<file path="src/rtl/sent_pkg.sv">
// Shared constants, CRC table, decoder state type and CRC step helper for the SENT receiver.
package sent_pkg;

  localparam logic [6:0] SYNC_TICKS    = 7'd56;
  localparam logic [6:0] NIB_MIN_TICKS = 7'd12;
  localparam logic [6:0] NIB_MAX_TICKS = 7'd27;
  localparam logic [6:0] TICK_SAT      = 7'd127;
  localparam logic [3:0] CRC_SEED      = 4'h5;

  // x^4+x^3+x^2+1 lookup, indexed by the running CRC.
  localparam logic [3:0] CRC_TABLE [16] = '{
    4'd0, 4'd13, 4'd7, 4'd10, 4'd14, 4'd3, 4'd9, 4'd4,
    4'd1, 4'd12, 4'd6, 4'd11, 4'd15, 4'd2, 4'd8, 4'd5
  };

  typedef enum logic [2:0] {
    StIdle,
    StSync,
    StStatus,
    StData,
    StCrc
  } sent_state_e;

  function automatic logic [3:0] crc4_step(input logic [3:0] crc, input logic [3:0] nibble);
    return nibble ^ CRC_TABLE[crc];
  endfunction

endpackage

</file>
<file path="src/rtl/sent_rx_tick_meas.sv">
// Synchronizes the SENT line, detects falling edges and measures the interval between
// consecutive edges as a rounded, saturating tick count.
module sent_rx_tick_meas
  import sent_pkg::*;
#(
  parameter int unsigned TICK_CLKS = 50
) (
  input  logic       clk_rx,
  input  logic       reset_n_rx,
  input  logic       i_sent,
  output logic       o_edge,
  output logic [6:0] o_ticks,
  output logic       o_sat
);

  localparam int unsigned     SubW    = $clog2(TICK_CLKS);
  localparam logic [SubW-1:0] SubHalf = SubW'(TICK_CLKS / 2);
  localparam logic [SubW-1:0] SubLast = SubW'(TICK_CLKS - 1);

  logic            r_sync1;
  logic            r_sync2;
  logic            r_prev;
  logic [SubW-1:0] r_sub;
  logic [6:0]      r_tick;
  logic            r_edge;
  logic [6:0]      r_ticks_out;
  logic            r_sat;

  logic            w_edge;
  logic            w_wrap;
  logic [6:0]      w_tick_inc;

  assign w_edge = r_prev & ~r_sync2;
  assign w_wrap = (r_sub == SubLast);
  // Includes this cycle's increment so an interval of N clocks rounds to N/TICK_CLKS.
  assign w_tick_inc = (w_wrap && (r_tick != TICK_SAT)) ? r_tick + 7'd1 : r_tick;

  always_ff @(posedge clk_rx or negedge reset_n_rx) begin
    if (!reset_n_rx) begin
      r_sync1     <= 1'b1;
      r_sync2     <= 1'b1;
      r_prev      <= 1'b1;
      r_sub       <= '0;
      r_tick      <= '0;
      r_edge      <= 1'b0;
      r_ticks_out <= '0;
      r_sat       <= 1'b0;
    end else begin
      r_sync1     <= i_sent;
      r_sync2     <= r_sync1;
      r_prev      <= r_sync2;
      r_edge      <= w_edge;
      r_ticks_out <= w_tick_inc;
      r_sat       <= !w_edge && w_wrap && (r_tick == TICK_SAT - 7'd1);
      if (w_edge) begin
        r_sub  <= SubHalf;
        r_tick <= '0;
      end else begin
        r_sub  <= w_wrap ? '0 : r_sub + 1'b1;
        r_tick <= w_tick_inc;
      end
    end
  end

  assign o_edge  = r_edge;
  assign o_ticks = r_ticks_out;
  assign o_sat   = r_sat;

endmodule

</file>
<file path="src/rtl/sent_rx_decoder.sv">
// SENT frame receiver: classifies measured intervals, assembles status/data nibbles,
// checks the CRC and reports good frames, CRC errors and framing errors.
module sent_rx_decoder
  import sent_pkg::*;
#(
  parameter int unsigned TICK_CLKS = 50
) (
  input  logic        clk_rx,
  input  logic        reset_n_rx,
  input  logic        sent_i,
  output logic [3:0]  status_o,
  output logic [23:0] data_o,
  output logic        valid_o,
  output logic        crc_err_o,
  output logic        frame_err_o
);

  logic        w_edge;
  logic        w_sat;
  logic [6:0]  w_ticks;
  logic        w_is_sync;
  logic        w_is_nib;
  logic [3:0]  w_nib;
  logic        w_nib_bad;
  logic        w_sync_bad;

  sent_state_e r_state;
  logic [2:0]  r_nib_idx;
  logic [3:0]  r_crc;
  logic [3:0]  r_status_buf;
  logic [23:0] r_data_buf;
  logic        r_expect_sync;
  logic [3:0]  r_status;
  logic [23:0] r_data;
  logic        r_valid;
  logic        r_crc_err;
  logic        r_frame_err;

  sent_rx_tick_meas #(
    .TICK_CLKS(TICK_CLKS)
  ) u_tick_meas (
    .clk_rx    (clk_rx),
    .reset_n_rx(reset_n_rx),
    .i_sent    (sent_i),
    .o_edge    (w_edge),
    .o_ticks   (w_ticks),
    .o_sat     (w_sat)
  );

  assign w_is_sync = (w_ticks == SYNC_TICKS);
  assign w_is_nib  = (w_ticks >= NIB_MIN_TICKS) && (w_ticks <= NIB_MAX_TICKS);
  assign w_nib     = 4'(w_ticks - NIB_MIN_TICKS);
  // Saturation is an illegal interval as soon as it happens, without waiting for an edge.
  assign w_nib_bad  = w_sat || (w_edge && !w_is_nib);
  assign w_sync_bad = w_sat || (w_edge && !w_is_sync);

  always_ff @(posedge clk_rx or negedge reset_n_rx) begin
    if (!reset_n_rx) begin
      r_state       <= StIdle;
      r_nib_idx     <= '0;
      r_crc         <= '0;
      r_status_buf  <= '0;
      r_data_buf    <= '0;
      r_expect_sync <= 1'b0;
      r_status      <= '0;
      r_data        <= '0;
      r_valid       <= 1'b0;
      r_crc_err     <= 1'b0;
      r_frame_err   <= 1'b0;
    end else begin
      r_valid     <= 1'b0;
      r_crc_err   <= 1'b0;
      r_frame_err <= 1'b0;
      unique case (r_state)
        StIdle: begin
          if (w_edge) r_state <= StSync;
        end
        StSync: begin
          if (w_edge && w_is_sync) begin
            r_state       <= StStatus;
            r_expect_sync <= 1'b0;
          end
        end
        StStatus: begin
          // After a CRC nibble the first interval seen here must be the next sync.
          if (r_expect_sync ? w_sync_bad : w_nib_bad) begin
            r_frame_err <= 1'b1;
            r_state     <= StSync;
          end else if (w_edge) begin
            if (r_expect_sync) begin
              r_expect_sync <= 1'b0;
            end else begin
              r_status_buf <= w_nib;
              r_crc        <= CRC_SEED;
              r_nib_idx    <= '0;
              r_state      <= StData;
            end
          end
        end
        StData: begin
          if (w_nib_bad) begin
            r_frame_err <= 1'b1;
            r_state     <= StSync;
          end else if (w_edge) begin
            r_data_buf <= {r_data_buf[19:0], w_nib};
            r_crc      <= crc4_step(r_crc, w_nib);
            if (r_nib_idx == 3'd5) r_state <= StCrc;
            else r_nib_idx <= r_nib_idx + 3'd1;
          end
        end
        StCrc: begin
          if (w_nib_bad) begin
            r_frame_err <= 1'b1;
            r_state     <= StSync;
          end else if (w_edge) begin
            if (w_nib == CRC_TABLE[r_crc]) begin
              r_status <= r_status_buf;
              r_data   <= r_data_buf;
              r_valid  <= 1'b1;
            end else begin
              r_crc_err <= 1'b1;
            end
            r_expect_sync <= 1'b1;
            r_state       <= StStatus;
          end
        end
        default: r_state <= StIdle;
      endcase
    end
  end

  assign status_o    = r_status;
  assign data_o      = r_data;
  assign valid_o     = r_valid;
  assign crc_err_o   = r_crc_err;
  assign frame_err_o = r_frame_err;

endmodule

</file>
<file path="config.mk">
export PLATFORM = asap7
export DESIGN_NAME = sent_rx_decoder
export DESIGN_NICKNAME = d
export VERILOG_FILES = /design/src/rtl/sent_pkg.sv /design/src/rtl/sent_rx_tick_meas.sv /design/src/rtl/sent_rx_decoder.sv
export SDC_FILE = /design/constraint.sdc
export NUM_CORES = 1
export LEC_CHECK = 0
export ABC_AREA = 0
export BUFFER_PORTS_ARGS = -buffer_cell BUFx2_ASAP7_75t_R
export CORE_ASPECT_RATIO = 0.7
export CORE_MARGIN = 1
export CORE_UTILIZATION = 35
export CORNER = WC
export CTS_BUF_LIST = BUFx8_ASAP7_75t_R BUFx16f_ASAP7_75t_R
export CTS_CLUSTER_DIAMETER = 15
export DETAILED_ROUTE_END_ITERATION = 10
export PLACE_DENSITY = 0.58
export RECOVER_POWER = 25
export SLEW_MARGIN = 20
export SYNTH_ARGS = -nofsm -noshare
export SYNTH_HDL_FRONTEND = slang
export SYNTH_SLANG_ARGS = --single-unit
</file>
<file path="constraint.sdc">
# times in ps, capacitances in fF
create_clock -name clk_rx -period 1150 [get_ports clk_rx]
set_clock_uncertainty 15 [all_clocks]
set_input_delay 287.5 -clock clk_rx [delete_from_list [all_inputs] [get_ports clk_rx]]
set_output_delay 287.5 -clock clk_rx [all_outputs]
set_load 0.5 [all_outputs]
</file>
==> results of run 1 <==
-- path summary, 6_finish.rpt --
| kind | from | end | slack [ps] | cells past startpoint |
|---|---|---|---|---|
| worst min-delay path | u_tick_meas.r_sync1 | u_tick_meas.r_sync2 | 54 | 1 |
| worst max register to register | u_tick_meas.o_ticks[2] | data_o[2] | 567 | 5 |
| min in group asynchronous | reset_n_rx | data_o[8] | 275 | 1 |
| max in group clk_rx | u_tick_meas.o_ticks[2] | data_o[2] | 567 | 5 |
| worst min register to register | u_tick_meas.r_sync1 | u_tick_meas.r_sync2 | 54 | 1 |
| worst max-delay path | reset_n_rx | u_tick_meas.r_sync1 | 561 | 2 |
-- state kept, by name, indices dropped and copies added, names as in the netlist --
name and cells:
crc_err_o 1, data_o 24, frame_err_o 1, r_crc 4
r_data_buf 24, r_expect_sync 1, r_nib_idx 3, r_state 3
r_status_buf 4, status_o 4, u_tick_meas.o_edge 1, u_tick_meas.o_sat 1
u_tick_meas.o_ticks 7, u_tick_meas.r_prev 1, u_tick_meas.r_sub 6, u_tick_meas.r_sync1 1
u_tick_meas.r_sync2 1, u_tick_meas.r_tick 7, valid_o 1
-- metal layers --
metal  wire [µm]  GRT usage  vias to the layer above
M7             0          0                        -
M6             0          0                        0
M5            25     0.0149                        0
M4            90     0.0203                       27
M3           500      0.101                      188
M2           482      0.144                     2374
M1             -          -                     1501
-- power by group --
group | switching, mW | internal, mW
sequential | 0.00594 | 0.0537
combinational | 0.0165 | 0.0140
clock | 0.0274 | 0.0231
-- kinds of logic after synthesis --
group | synth area share
buffers and inverters | 0.0669
AO/OA/AOI/OAI | 0.168
XOR/XNOR | 0.0394
AND/OR/NAND/NOR | 0.182
other | 0.000660
flip-flops | 0.543
-- synthesized netlist by cell type --
| cell type | number |
|---|---|
| AND5x2 | 1 |
| AOI21x1 | 29 |
| AOI211x1 | 1 |
| NAND3x1 | 2 |
| AO221x1 | 2 |
| XOR2x2 | 6 |
| NOR2x1 | 5 |
| AO32x1 | 3 |
| OR4x1 | 3 |
| BUFx12f | 1 |
| AND5x1 | 1 |
| OA211x2 | 4 |
| BUFx6f | 4 |
| AOI22x1 | 1 |
| DFFASRHQNx1 | 95 |
| OR2x2 | 4 |
| BUFx3 | 5 |
| INVx1 | 55 |
| BUFx2 | 7 |
| OA21x2 | 36 |
| XNOR2x1 | 3 |
| AO21x1 | 18 |
| TIEHIx1 | 1 |
| NAND2x1 | 39 |
| NOR3x1 | 3 |
| OR3x1 | 14 |
| AND3x1 | 13 |
| OAI21x1 | 9 |
| AND2x2 | 36 |
| AND2x4 | 1 |
| BUFx4f | 2 |
| AND4x1 | 7 |
| XNOR2x2 | 7 |
-- layout make-up --
type / count / area (µm²) / share of cell area
flip-flops and latches: 95 / 36.0 / 0.475
multi-input cells: 248 / 25.8 / 0.341
tie cells: 95 / 4.16 / 0.0549
repair buffers: 35 / 2.57 / 0.0339
well taps: 84 / 2.45 / 0.0323
inverters: 55 / 2.41 / 0.0318
clock buffers: 9 / 1.57 / 0.0208
clock inverters: 7 / 0.773 / 0.0102
==> flow_summary.ini, run 1 <==
[pwr]
total_power_uw = 141
peakVddDrop_uv = 624
p_per_area_nw_per_um2 = 1870
p_leak_nw = 819

[clock_tree]
clk_latency_ps = 78
cts.sinks = 95
cts_root_buf = BUFx8
max-clock-path-buffers = 2
path_clk_slew_ps = 27
cts_resized = 0
cts_tree = done
cts-buffers-inserted = 9
cts_hold_repair.buffers = 0
post_cts.repair.setup_buffers = 0
cts_max_level = 3

[drt]
vias_per_cell = 6.51
drc_errors = 0
routed_wl_um = 1100
dr.pass1.iters = 3
num_vias = 4090
drtAntennaViolNets = 0
routedWlPerCell_um = 1.75
drtIter0Drc = 106

[final_layout]
stdcell_count = 628
layout_common_cells = 95 x DFFASRHQNx1, 95 x TIEHIx1, 55 x INVx1
post-route-util = 0.407
nNetsFinal = 542
drive_above_1_share = 0.268
diodes = 0
final_area_um2 = 75.7
syn2layout_area_growth_pct = 14.3
fillers = 920

[place]
post-place-ws_ps = 565
numPortBuffers = 33
dp.cells = 612
gp_congestion = 0.546
placed_cell_area_um2 = 73.4
hpwl_um = 787

[sta]
max_slew.worst_pin.slew_ps = 368
setup_tns_ps = 0
slew_viol_final = 56
period_needed_ps = 589
fin_crit_sh = 0.512
hold_violations = 0
slew-limit-headroom = -0.151
setup_ws_ps = 561
timing.hold.ws_ps = 54.0
achievable-frequency_mhz = 1700
setup_viol = 0
rsz0062_at_grt = no

[die]
core_area_um2 = 186
dieArea_um2 = 249
io_pins = 34
fp-row-count = 42
die_x_um = 18.4
die_h_um = 13.5
start_util = 0.356

[synthesis]
synth_top_area_share = 0.543
syn-cell-area_um2 = 66.3
ys_seq_elements = 95
synth_cell_types = 33
avgSynthCellArea_um2 = 0.159
synth_warnings = 1
syn_inst = 418
synth.area.top_cells = DFFASRHQNx1 54%, OA21x2 5.5%, NAND2x1 5.1%
yosysSeqAreaShare = 0.543
synth_area_leader_cell = DFFASRHQNx1

[run_status]
outcome = finished, violations left
violations = slew limit

[run]
drv_cap = 0

[critical_path]
path_buf_inv = 2
worst_path_max_delay_cell = BUFx2
cp.arrival_ps = 630
critPathMaxStageDelay_ps = 161
worst-endpoint-required_ps = 1191
crit_chain = BUFx2 > BUFx3
criticalPathCategory = in -> async
start_kind = input pin
path_delay_family = buffers and inverters
crit_fanout = 55
cp-end-kind = asynchronous set/reset pin

[global_routing]
track_usage = 0.0567
grt_pass1_wl_um = 1850
grt_max_degree = 58
grt_pass1_vias = 3863
grt_overflow = 0

[hold_path]
hp-class = reg -> reg
Power figures use the tool's default switching activity.
==> inputs of run 2 (changes only) <==
--- a/config.mk
+++ b/config.mk
@@ -14,7 +14,7 @@
 export CTS_BUF_LIST = BUFx8_ASAP7_75t_R BUFx16f_ASAP7_75t_R
 export CTS_CLUSTER_DIAMETER = 15
 export DETAILED_ROUTE_END_ITERATION = 10
-export PLACE_DENSITY = 0.58
+export PLACE_DENSITY = 0.6
 export RECOVER_POWER = 25
 export SLEW_MARGIN = 20
 export SYNTH_ARGS = -nofsm -noshare
==> constraint.sdc (replaced) <==
# times in ps, capacitances in fF
create_clock -name clk_rx -period 490 [get_ports clk_rx]
set_clock_uncertainty 15 [all_clocks]
set_input_delay 122.5 -clock clk_rx [delete_from_list [all_inputs] [get_ports clk_rx]]
set_output_delay 122.5 -clock clk_rx [all_outputs]
set_load 0.5 [all_outputs]
==> run 2 against run 1 <==
Effect of this change: register-to-register slack worse by 550 ps; sequential share of layout area shrank 1.7 points; critical path depth is 5 higher; wire length increased by 0.73%; global-route usage hardly changed; sequential power grew 130%; the run now ends clean; total power increased by 140%; via count is 1.1% higher; die area stayed put; cell area increased by 3.7%; largest power group unchanged; cell count increased by 5.3%; sequential cell count stayed put.
==> flow_summary.ini, run 2 (same netlist as run 1, synthesis figures left out) <==
[hold_path]
hp-class = in -> reg

[pwr]
p_leak_nw = 902
p_per_area_nw_per_um2 = 4340
peakVddDrop_uv = 1790

[drt]
drtIter0Drc = 92
vias_per_cell = 6.26
drtAntennaViolNets = 0
drc_errors = 0
routed_wl_um = 1110
routedWlPerCell_um = 1.67
num_vias = 4137
dr.pass1.iters = 4

[final_layout]
diodes = 0
syn2layout_area_growth_pct = 18.5
fillers = 911
layout_common_cells = 95 x DFFASRHQNx1, 95 x TIEHIx1, 61 x BUFx2
drive_above_1_share = 0.310
stdcell_count = 661
nNetsFinal = 575

[critical_path]
cpMostUsedCell = XNOR2x1
worst_path_max_delay_cell = DFFASRHQNx1
cp-end-kind = flop
crit_chain = XNOR2x1 > XNOR2x1 > OA211x2 > AND2x6 > BUFx6f > NAND2x1 > OA21x2
critPathMaxStageDelay_ps = 120
start_kind = flop
worst-endpoint-required_ps = 524
cp.arrival_ps = 512
crit_fanout = 13
criticalPathCategory = reg -> reg

[die]
die_h_um = 13.5
dieArea_um2 = 249
io_pins = 34
fp-row-count = 42
core_area_um2 = 186
start_util = 0.356
die_x_um = 18.4

[global_routing]
grt_overflow = 0
grt_pass1_wl_um = 1820
grt_pass1_vias = 3723
track_usage = 0.0564
grt_max_degree = 35

[place]
numPortBuffers = 33
dp.cells = 637
gp_congestion = 0.541
hpwl_um = 820

[sta]
achievable-frequency_mhz = 2090
slew-limit-headroom = 0.269
max_slew.worst_pin.slew_ps = 234
rsz0062_at_grt = no
fin_crit_sh = 0.975
period_needed_ps = 478
timing.hold.ws_ps = 27.2
setup_viol = 0
hold_violations = 0
setup_tns_ps = 0
slew_viol_final = 0

[clock_tree]
cts_hold_repair.buffers = 0
cts_max_level = 3
cts-buffers-inserted = 9
clk_latency_ps = 79
cts.sinks = 95
max-clock-path-buffers = 2
path_clk_slew_ps = 27
cts_tree = done
cts_root_buf = BUFx8

[run]
drv_cap = 0

[run_status]
outcome = complete, no violations
-- run 2: routing by layer --
| metal | global-route usage | part of all wire | wire length, µm |
|---|---|---|---|
| M7 | 0 | 0 | 0 |
| M4 | 0.0209 | 0.078 | 86 |
| M2 | 0.137 | 0.42 | 470 |
| M3 | 0.104 | 0.47 | 524 |
| M6 | 0 | 0 | 0 |
| M5 | 0.0153 | 0.023 | 25 |
-- run 2: worst max-delay path: cells and delay by family (launching register included) --
kind / cells / cell delay [ps]
flops: 1 / 120
xor+xnor: 2 / 100
compound gates: 2 / 99
simple gates: 2 / 69
buf+inv: 1 / 40
-- run 2: area by class of cell --
type | instances | area (µm²) | share of cell area
clock buffer | 10 | 1.75 | 0.0223
clock inverter | 6 | 0.539 | 0.00687
inverter | 55 | 2.41 | 0.0306
multi-input combinational | 248 | 25.8 | 0.329
sequential | 95 | 36.0 | 0.459
tap | 84 | 2.45 | 0.0312
tie | 95 | 4.16 | 0.0529
timing repair buffer | 68 | 5.38 | 0.0685
-- run 2: path summary, 6_finish.rpt --
kind / slack [ps] / cells after the start / endpoint / from
max: 12 / 7 / data_o[11] / u_tick_meas.o_ticks[2]
min in group asynchronous: 65 / 1 / u_tick_meas.r_sub[1] / reset_n_rx
max in group asynchronous: 185 / 2 / r_data_buf[10] / reset_n_rx
min reg2reg: 54 / 1 / u_tick_meas.r_sync2 / u_tick_meas.r_sync1
max reg2reg: 12 / 7 / data_o[11] / u_tick_meas.o_ticks[2]
min: 27 / 1 / u_tick_meas.r_sync1 / sent_i
-- run 2: per-stage QoR --
step,utilization,worst slack [ps],cell area [µm²],total power [mW]
after floorplan,-,14.9,70.4,0.205
after global placement,0.406,3.26,75.7,0.219
after detailed placement,0.406,1.97,75.7,0.220
after CTS,0.419,5.86,78.1,0.343
after global routing,0.422,0.659,78.5,0.355
final,0.422,12.2,78.5,0.341
-- run 2: report_power, final --
group,internal [mW],switching (mW),leakage [nW]
combinational,0.0368,0.0427,678
clock,0.0595,0.0643,41.8
sequential,0.126,0.0107,182
total,0.222,0.118,902
-- run 2: repair_timing --
action | 4_1_cts | 5_1_grt
gates cloned | 0 | 0
pin swaps | 0 | 2
endpoints found under the setup margin | 6 | 25
setup buffers | 2 | 6
resized for setup | 0 | 1
==> inputs of run 3 (changes only) <==
--- a/config.mk
+++ b/config.mk
@@ -8,14 +8,13 @@
 export ABC_AREA = 0
 export BUFFER_PORTS_ARGS = -buffer_cell BUFx2_ASAP7_75t_R
 export CORE_ASPECT_RATIO = 0.7
-export CORE_MARGIN = 1
+export CORE_MARGIN = 3
 export CORE_UTILIZATION = 35
 export CORNER = WC
 export CTS_BUF_LIST = BUFx8_ASAP7_75t_R BUFx16f_ASAP7_75t_R
 export CTS_CLUSTER_DIAMETER = 15
 export DETAILED_ROUTE_END_ITERATION = 10
 export PLACE_DENSITY = 0.6
-export RECOVER_POWER = 25
 export SLEW_MARGIN = 20
 export SYNTH_ARGS = -nofsm -noshare
 export SYNTH_HDL_FRONTEND = slang
==> run 3 against run 2 <==
Effect of this change: cell count decreased by 0.61%; largest cell class unchanged; fmax increased by 0.44%; via count increased by 0.82%; die area increased by 58%; critical path depth unchanged; non-clock buffer count decreased by 2; count of clock-buffer cells in the layout decreased by 1.
==> flow_summary.ini, run 3 (same netlist as run 1, synthesis figures left out) <==
[run_status]
outcome = complete, no violations

[clock_tree]
path_clk_slew_ps = 28
cts-buffers-inserted = 9
cts_root_buf = BUFx8
clk_latency_ps = 79
max-clock-path-buffers = 2
cts_max_level = 3
cts_hold_repair.buffers = 0
cts.sinks = 95
cts_tree = done

[sta]
fin_crit_sh = 0.971
slew-limit-headroom = 0.527
achievable-frequency_mhz = 2100
rsz0062_at_grt = no
period_needed_ps = 476
max_slew.worst_pin.slew_ps = 152
timing.hold.ws_ps = 27.6
setup_viol = 0
setup_ws_ps = 14.3
slew_viol_final = 0
setup_tns_ps = 0
hold_violations = 0

[critical_path]
critPathMaxStageDelay_ps = 122
worst_path_max_delay_cell = DFFASRHQNx1
crit_chain = XNOR2x1 > XNOR2x1 > OA211x2 > AND2x4 > BUFx6f > NAND2x1 > OA21x2
cp-end-kind = flop
start_kind = flop
path_buf_inv = 1
worst-endpoint-required_ps = 526
crit_fanout = 16
cpMostUsedCell = XNOR2x1
path_delay_family = flip-flops
cp.arrival_ps = 511
criticalPathCategory = reg -> reg

[final_layout]
drive_above_1_share = 0.308
diodes = 0
final_area_um2 = 79.0
nNetsFinal = 573
layout_common_cells = 95 x DFFASRHQNx1, 95 x TIEHIx1, 56 x BUFx2
syn2layout_area_growth_pct = 19.2
post-route-util = 0.435
stdcell_count = 657

[hold_path]
hp-class = in -> reg

[drt]
routedWlPerCell_um = 1.86
vias_per_cell = 6.35
drtAntennaViolNets = 0
drtIter0Drc = 130
num_vias = 4171
routed_wl_um = 1220
dr.pass1.iters = 2
drc_errors = 0

[place]
gp_congestion = 0.555
post-place-ws_ps = 7.43
hpwl_um = 934
numPortBuffers = 33
placed_cell_area_um2 = 75.7
dp.cells = 636

[pwr]
p_leak_nw = 895
p_per_area_nw_per_um2 = 4320
total_power_uw = 341
peakVddDrop_uv = 1490

[die]
die_x_um = 22.4
core_area_um2 = 182
io_pins = 34
fp-row-count = 41
dieArea_um2 = 393
die_h_um = 17.5
start_util = 0.365

[global_routing]
use_m3 = 0.0711
grt_overflow = 0
grt_pass1_vias = 3795
grt_busiest_layer = M2
grt_max_degree = 37
use_m2 = 0.0955
grt_pass1_wl_um = 1970
track_usage = 0.0382
grt_use_m4 = 0.0118

[run]
drv_cap = 0
==> run 3: changes by cell type in the layout (fill, tap and decap cells not counted), sizes merged <==
cell	previous run	this run
CKINVDC	0	3
INV	61	59
BUF	78	75
==> run 3: cell type report <==
| class | instances | area (µm²) |
|---|---|---|
| Clock buffer | 9 | 1.57 |
| Clock inverter | 7 | 1.27 |
| Fill cell | 916 | 103 |
| Inverter | 55 | 2.41 |
| Multi-Input combinational cell | 248 | 25.8 |
| Sequential cell | 95 | 36.0 |
| Tap cell | 82 | 2.39 |
| Tie cell | 95 | 4.16 |
| Timing Repair Buffer | 66 | 5.38 |
==> run 3: path summary, 6_finish.rpt <==
| path | from | to | slack, ps | cells past startpoint |
|---|---|---|---|---|
| worst max-delay path | u_tick_meas.o_ticks[2] | data_o[8] | 14 | 7 |
| worst min-delay path | sent_i | u_tick_meas.r_sync1 | 28 | 1 |
| worst max register to register | u_tick_meas.o_ticks[2] | data_o[8] | 14 | 7 |
| worst min register to register | u_tick_meas.r_sync1 | u_tick_meas.r_sync2 | 55 | 1 |
| max in group asynchronous | reset_n_rx | r_status_buf[3] | 277 | 2 |
| min in group asynchronous | reset_n_rx | r_data_buf[14] | 52 | 1 |
==> run 3: power breakdown <==
part | internal [mW] | switching [mW] | total (mW)
registers | 0.126 | 0.00839 | 0.134
clock network | 0.0554 | 0.0663 | 0.122
logic | 0.0384 | 0.0459 | 0.0850
==> run 3: repair_timing <==
action                                  4_1_cts  5_1_grt
resized for setup                             0        2
setup buffers                                 0        5
endpoints found under the setup margin        0       22
==> run 3: per-layer routing <==
layer  vias up  routed length [µm]
M3         226                 575
M4          30                 100
M6           0                   0
M5           0                  26
M1        1565                   -
M7           -                   0
M2        2350                 519
